===== src/rtl/row_accumulator.sv =====
// Per-lane row accumulator: pops a row length, then that many signed products, and emits the row sum.
// Optional ACC_SATURATE_EN clamps each add (sticky for the rest of the row) instead of wrapping.

module row_accumulator_lane #(
    parameter int val_bits = 16,
    parameter int acc_bits = 40,
    parameter int len_bits = 16
) (
    input  logic                  clk,
    input  logic                  rst,
    input  logic [2*val_bits-1:0] mult,
    input  logic                  mult_fifo_empty,
    output logic                  mult_fifo_read,
    input  logic [len_bits-1:0]   len,
    input  logic                  len_fifo_empty,
    output logic                  len_fifo_read,
    output logic [acc_bits-1:0]   sum,
    output logic                  sum_valid,
    input  logic                  sum_ready
);
    typedef enum logic [2:0] {IDLE, LEN, ACC, DRAIN, OUT} state_t;

    state_t              state, state_nxt;
    logic [len_bits-1:0] remaining;
    logic [acc_bits-1:0] acc, acc_add;
    logic                add_pend;
    logic [acc_bits-1:0] prod_ext;

    assign prod_ext = acc_bits'($signed(mult));

`ifdef ACC_SATURATE_EN
    localparam logic [acc_bits-1:0] ACC_MAX = {1'b0, {(acc_bits-1){1'b1}}};
    localparam logic [acc_bits-1:0] ACC_MIN = {1'b1, {(acc_bits-1){1'b0}}};
    logic [acc_bits:0] acc_wide;
    logic              ovf, sat_hold;

    assign acc_wide = {acc[acc_bits-1], acc} + {prod_ext[acc_bits-1], prod_ext};
    assign ovf      = acc_wide[acc_bits] != acc_wide[acc_bits-1];

    // Once clamped, the accumulator ignores further products until the next row.
    always_comb begin
        acc_add = acc_wide[acc_bits-1:0];
        if (sat_hold)
            acc_add = acc;
        else if (ovf)
            acc_add = acc_wide[acc_bits] ? ACC_MIN : ACC_MAX;
    end

    always_ff @(posedge clk or negedge rst) begin
        if (!rst)
            sat_hold <= 1'b0;
        else if (state == LEN)
            sat_hold <= 1'b0;
        else if (add_pend && ovf)
            sat_hold <= 1'b1;
    end
`else
    assign acc_add = acc + prod_ext;
`endif

    always_ff @(posedge clk or negedge rst) begin
        if (!rst) begin
            state     <= IDLE;
            remaining <= '0;
            acc       <= '0;
            add_pend  <= 1'b0;
        end else begin
            state    <= state_nxt;
            add_pend <= mult_fifo_read;
            if (state == LEN) begin
                remaining <= len;
                acc       <= '0;
            end else begin
                if (mult_fifo_read)
                    remaining <= remaining - len_bits'(1);
                // FIFO data arrives one cycle after the pop, hence the pending-add register.
                if (add_pend)
                    acc <= acc_add;
            end
        end
    end

    always_comb begin
        state_nxt      = state;
        mult_fifo_read = 1'b0;
        len_fifo_read  = 1'b0;
        sum_valid      = 1'b0;
        case (state)
            IDLE: begin
                len_fifo_read = ~len_fifo_empty;
                if (!len_fifo_empty)
                    state_nxt = LEN;
            end
            LEN:   state_nxt = (len == '0) ? OUT : ACC;
            ACC: begin
                mult_fifo_read = ~mult_fifo_empty;
                if (!mult_fifo_empty && remaining == len_bits'(1))
                    state_nxt = DRAIN;
            end
            DRAIN: state_nxt = OUT;
            OUT: begin
                sum_valid = 1'b1;
                if (sum_ready)
                    state_nxt = IDLE;
            end
            default: state_nxt = IDLE;
        endcase
    end

    assign sum = sum_valid ? acc : '0;
endmodule

module row_accumulator #(
    parameter int channel_num = 4,
    parameter int val_bits    = 16,
    parameter int acc_bits    = 40,  // must be >= 2*val_bits
    parameter int len_bits    = 16
) (
    input  logic                              clk,
    input  logic                              rst,
    input  logic [channel_num*2*val_bits-1:0] mult,
    input  logic [channel_num-1:0]            mult_fifo_empty,
    output logic [channel_num-1:0]            mult_fifo_read,
    input  logic [channel_num*len_bits-1:0]   len,
    input  logic [channel_num-1:0]            len_fifo_empty,
    output logic [channel_num-1:0]            len_fifo_read,
    output logic [channel_num*acc_bits-1:0]   sum,
    output logic [channel_num-1:0]            sum_valid,
    input  logic [channel_num-1:0]            sum_ready
);
    for (genvar i = 0; i < channel_num; i++) begin : g_lane
        row_accumulator_lane #(
            .val_bits(val_bits),
            .acc_bits(acc_bits),
            .len_bits(len_bits)
        ) u_lane (
            .clk             (clk),
            .rst             (rst),
            .mult            (mult[i*2*val_bits +: 2*val_bits]),
            .mult_fifo_empty (mult_fifo_empty[i]),
            .mult_fifo_read  (mult_fifo_read[i]),
            .len             (len[i*len_bits +: len_bits]),
            .len_fifo_empty  (len_fifo_empty[i]),
            .len_fifo_read   (len_fifo_read[i]),
            .sum             (sum[i*acc_bits +: acc_bits]),
            .sum_valid       (sum_valid[i]),
            .sum_ready       (sum_ready[i])
        );
    end
endmodule

===== config.mk =====
export PLATFORM = ihp-sg13g2
export DESIGN_NAME = row_accumulator
export DESIGN_NICKNAME = d
export VERILOG_FILES = /design/src/rtl/row_accumulator.sv
export SDC_FILE = /design/constraint.sdc
export NUM_CORES = 1
export LEC_CHECK = 0
export ABC_AREA = 0
export BUFFER_PORTS_ARGS = -buffer_cell sg13g2_buf_4
export CAP_MARGIN = 40
export CELL_PAD_IN_SITES_DETAIL_PLACEMENT = 1
export CELL_PAD_IN_SITES_GLOBAL_PLACEMENT = 1
export CORE_ASPECT_RATIO = 1.4
export CORE_MARGIN = 35
export CORE_UTILIZATION = 45
export DETAILED_ROUTE_END_ITERATION = 12
export PLACE_DENSITY = 0.81
export RECOVER_POWER = 100
export SETUP_SLACK_MARGIN = 0.3
export SLEW_MARGIN = 25
export SYNTH_ARGS = -nofsm -noshare
export SYNTH_HDL_FRONTEND = slang
export SYNTH_HIERARCHICAL = 1
export SYNTH_SLANG_ARGS = --single-unit

===== constraint.sdc =====
create_clock -name clk -period 2.98 [get_ports clk]
set_clock_uncertainty 0.05 [all_clocks]
set_input_delay 0.447 -clock clk [delete_from_list [all_inputs] [get_ports clk]]
set_output_delay 0.447 -clock clk [all_outputs]
set_load 0.03 [all_outputs]

==> results.toml <==
[outcome]
outcome = "complete, no violations"

[yosys]
synth_simple_gate_area_share_pct = 34.4
yosysWarningCount = 7
avgSynthCellArea_um2 = 13.2
synth-compound-area-share_pct = 14.0
synth_area_mm2 = 0.0385
postSynthNetCount = 3123
ys_seq_area_share_pct = 30.6
synthCells = 2917
yosysUniqueCellTypes = 38
ys_ff_latch = 240
synth-xor-area-share_pct = 9.13
synth_comb_area_leader = "simple AND/OR/NAND/NOR gates"
synth.area.mux_share_pct = 3.21

[die]
n_tap_cell = 0
start_util_pct = 45.8
ioPinCount = 378
die_area_mm2 = 0.132
die_h_um = 416
rows = 90
die_w_um = 317
core_area_mm2 = 0.0839

[clock_tree]
cts-htree-levels = 3
numCtsBuffers = 39
worstSkewPairLatency_ns = 0.27
cts_resized = 0
cts_sinks = 240
cts_buffer_depth = 3
cts_hold_buf = 0
clkSlewWorstSetupHoldPaths_ns = 0.02
cts_tree = "done"
cts_setup_buffers = 0
root_buffer = "buf_16"

[sta]
rsz0062_at_grt = "no"
timing.final.crit_share_pct = 85.5
setup_viol = 0
drv_fanout = 0
fmax_mhz = 392
hold_viol_final = 0
fin_tns_setup_ns = 0
worstMarginPinSlew_ns = 0.804
period_needed_ns = 2.55
drv_slew = 0
holdWs_ns = 0.249
max_slew_margin_pct = 67.9

[final_layout]
area_delta_synth_final_pct = 12.0
nets = 3467
diodes = 0
drive_gt1_share_pct = 8.28

[detailed_routing]
drcViolationCount = 0
routed_wirelength_um = 106000
via_count = 21411
via_per_inst = 6.57
ant_nets = 0
wl_per_cell_um = 32.6
first_pass_iters = 5
drt-initial-drc-count = 1197

[setup_path]
cp_max_fo = 8
cp-start-kind = "register"
crit_required_ns = 3.08
path_cells = "a21o_1, a21oi_1, a22oi_1, a221oi_1, o21ai_1, a221oi_1, a21o_1, nor4_1, or3_1, and3_1"
critPathLaunch = "g_lane[0].u_lane/acc[0]"
critical-path-max-stage-delay_ns = 0.43
worstSetupEndpointType = "register"
cp.arrival_ns = 2.65
r2r_cells = 10
reg2reg_slack_ns = 0.43
cp_slowest_cell = "o21ai_1"
worstReg2RegEnd = "g_lane[0].u_lane/acc[39]"
critPathKind = "register to register"
r2r_start = "g_lane[0].u_lane/acc[0]"

[global_routing]
track_usage_pct = 10.2
grt_max_degree = 9
antenna_found_initial = 0
grt_pass1_wl_um = 160000
grt-ovfl-total = 0
grt_pass1_vias = 22068

[pwr]
power_density_mw_per_mm2 = 382
ir_drop_mv = 20.2
p_leak_nw = 2450

[worst_hold_path]
hold_class = "register to register"
hold_path.startpoint = "g_lane[0].u_lane/remaining[13]"
whs_endpoint = "g_lane[0].u_lane/remaining[13]"
holdPathStages = 2

[placed_design]
portBuffers = 377
gp_congestion = 0.592
post-dp-hpwl_um = 87700

[job]
drv_cap = 0
sequential cells by signal, summed over array words and instances, names as in the netlist:
name                     count
g_lane.u_lane/remaining     64
g_lane.u_lane/add_pend       4
g_lane.u_lane/state         12
g_lane.u_lane/acc          160
worst max-delay path, delay by kind of cell (launching register included):
kind / cells / cell delay, ns
flip-flops: 1 / 0.23
AO/OA/AOI/OAI: 7 / 1.66
AND/OR/NAND/NOR: 3 / 0.49
where the power goes:
group	switching (mW)	total (mW)	internal (mW)
registers	1.09	7.26	6.18
clock network	1.04	3.05	2.00
logic	3.59	6.15	2.56
total	5.71	16.5	10.7
placed cells by master (no fill, tap or decap), types with 3 or more instances in the layout:
| master | instances |
|---|---|
| a21o_1 | 58 |
| nand2b_1 | 60 |
| inv_1 | 121 |
| mux2_1 | 68 |
| nand3_1 | 122 |
| a22oi_1 | 35 |
| xor2_1 | 88 |
| nor4_1 | 62 |
| or2_1 | 55 |
| o21ai_1 | 186 |
| dfrbpq_1 | 240 |
| a21oi_1 | 181 |
| or3_1 | 39 |
| buf_1 | 354 |
| xnor2_1 | 154 |
| buf_16 | 41 |
| nand2_1 | 256 |
| a221oi_1 | 58 |
| nand4_1 | 59 |
| a21oi_2 | 5 |
| and3_1 | 40 |
| buf_4 | 203 |
| or2_2 | 5 |
| nand3b_1 | 36 |
| and4_1 | 25 |
| nand2_2 | 3 |
| and2_1 | 239 |
| or3_2 | 6 |
| nor2_1 | 337 |
| or4_1 | 11 |
| nor2b_1 | 30 |
| nor3_1 | 76 |
| nor4_2 | 3 |
through the flow:
step / setup WS, ns / total power, mW / utilization [%] / std cells / cell area, um2
2_1_floorplan: 0.860 / 11.9 / - / 2917 / 38500
3_3_place_gp: 0.368 / 13.1 / 50.8 / 3220 / 42600
3_5_place_dp: 0.223 / 13.5 / 50.8 / 3220 / 42600
4_1_cts: 0.473 / 16.6 / 53.0 / 3261 / 44500
5_1_grt: 0.187 / 17.4 / 51.3 / 3261 / 43100
6_report: 0.431 / 16.5 / 51.3 / 3261 / 43100
cell families (layout without fill, tap and decap cells):
logic type	Yosys count	in the layout
AOI/OAI and AO/OA	523	523
and+or+nand+nor	1467	1467
DFF	240	240
buffers and inverters	377	721
xor gates and xnor gates	242	242
muxes	68	68
routing by layer:
metal / share of wire (%) / track usage (%) / up-vias / wire [um]
Metal5: 0.076 / 0 / - / 81
Metal4: 2.4 / 0.138 / 8 / 2500
Metal1: - / - / 10762 / -
Metal2: 51 / 24.5 / 10184 / 53900
Metal3: 47 / 16.9 / 457 / 49800
cell usage after synthesis:
cell        n  share of area, %
or2_1      55               1.3
a221oi_1   58               2.2
inv_2       1             0.019
nor4_2      8              0.45
buf_2      37              0.87
nand2_1   256               4.8
nor2_1    337               6.4
or2_2       5              0.14
dfrbpq_1  240                31
and4_2      1             0.042
buf_8      31               1.9
a21oi_1   176               4.2
nor3_2      1             0.042
or3_2       6              0.23
o21ai_1   186               4.4
a21oi_2    10              0.38
or4_1      11              0.42
or3_1      39               1.3
nor2b_1    30              0.71
nor2_2      1             0.028
nand2b_1   60               1.4
and3_1     40               1.3
nor3_1     76               1.8
xor2_1     88               3.3
nand3_1   122               2.9
buf_1     152               2.9
mux2_1     68               3.2
nand2_2     3             0.085
nand3b_1   36               1.2
and2_1    239               5.6
and4_1     25              0.94
buf_4      35               1.3
inv_1     121               1.7
nor4_1     57               1.6
nand4_1    59               1.7
a21o_1     58               1.9
xnor2_1   154               5.8
a22oi_1    35              0.99
how the worst max path moves through the flow:
stage / end / cells after the start / slack, ns
after global routing: g_lane[2].u_lane/acc[33] / 11 / 0.19
after CTS: g_lane[0].u_lane/acc[33] / 10 / 0.47
after floorplan: g_lane[1].u_lane/acc[33] / 14 / 0.86
after global placement: g_lane[0].u_lane/acc[32] / 11 / 0.37
final: g_lane[0].u_lane/acc[39] / 10 / 0.43
after detailed placement: g_lane[0].u_lane/acc[33] / 11 / 0.22
final cells by class:
| type | count | area (um2) |
|---|---|---|
| Fill cell | 6089 | 40800 |
| Multi-Input combinational cell | 2300 | 23300 |
| Sequential cell | 240 | 11800 |
| Timing Repair Buffer | 558 | 5530 |
| Clock buffer | 41 | 1860 |
| Inverter | 122 | 666 |
No activity file was read; power rests on OpenSTA's default activity.
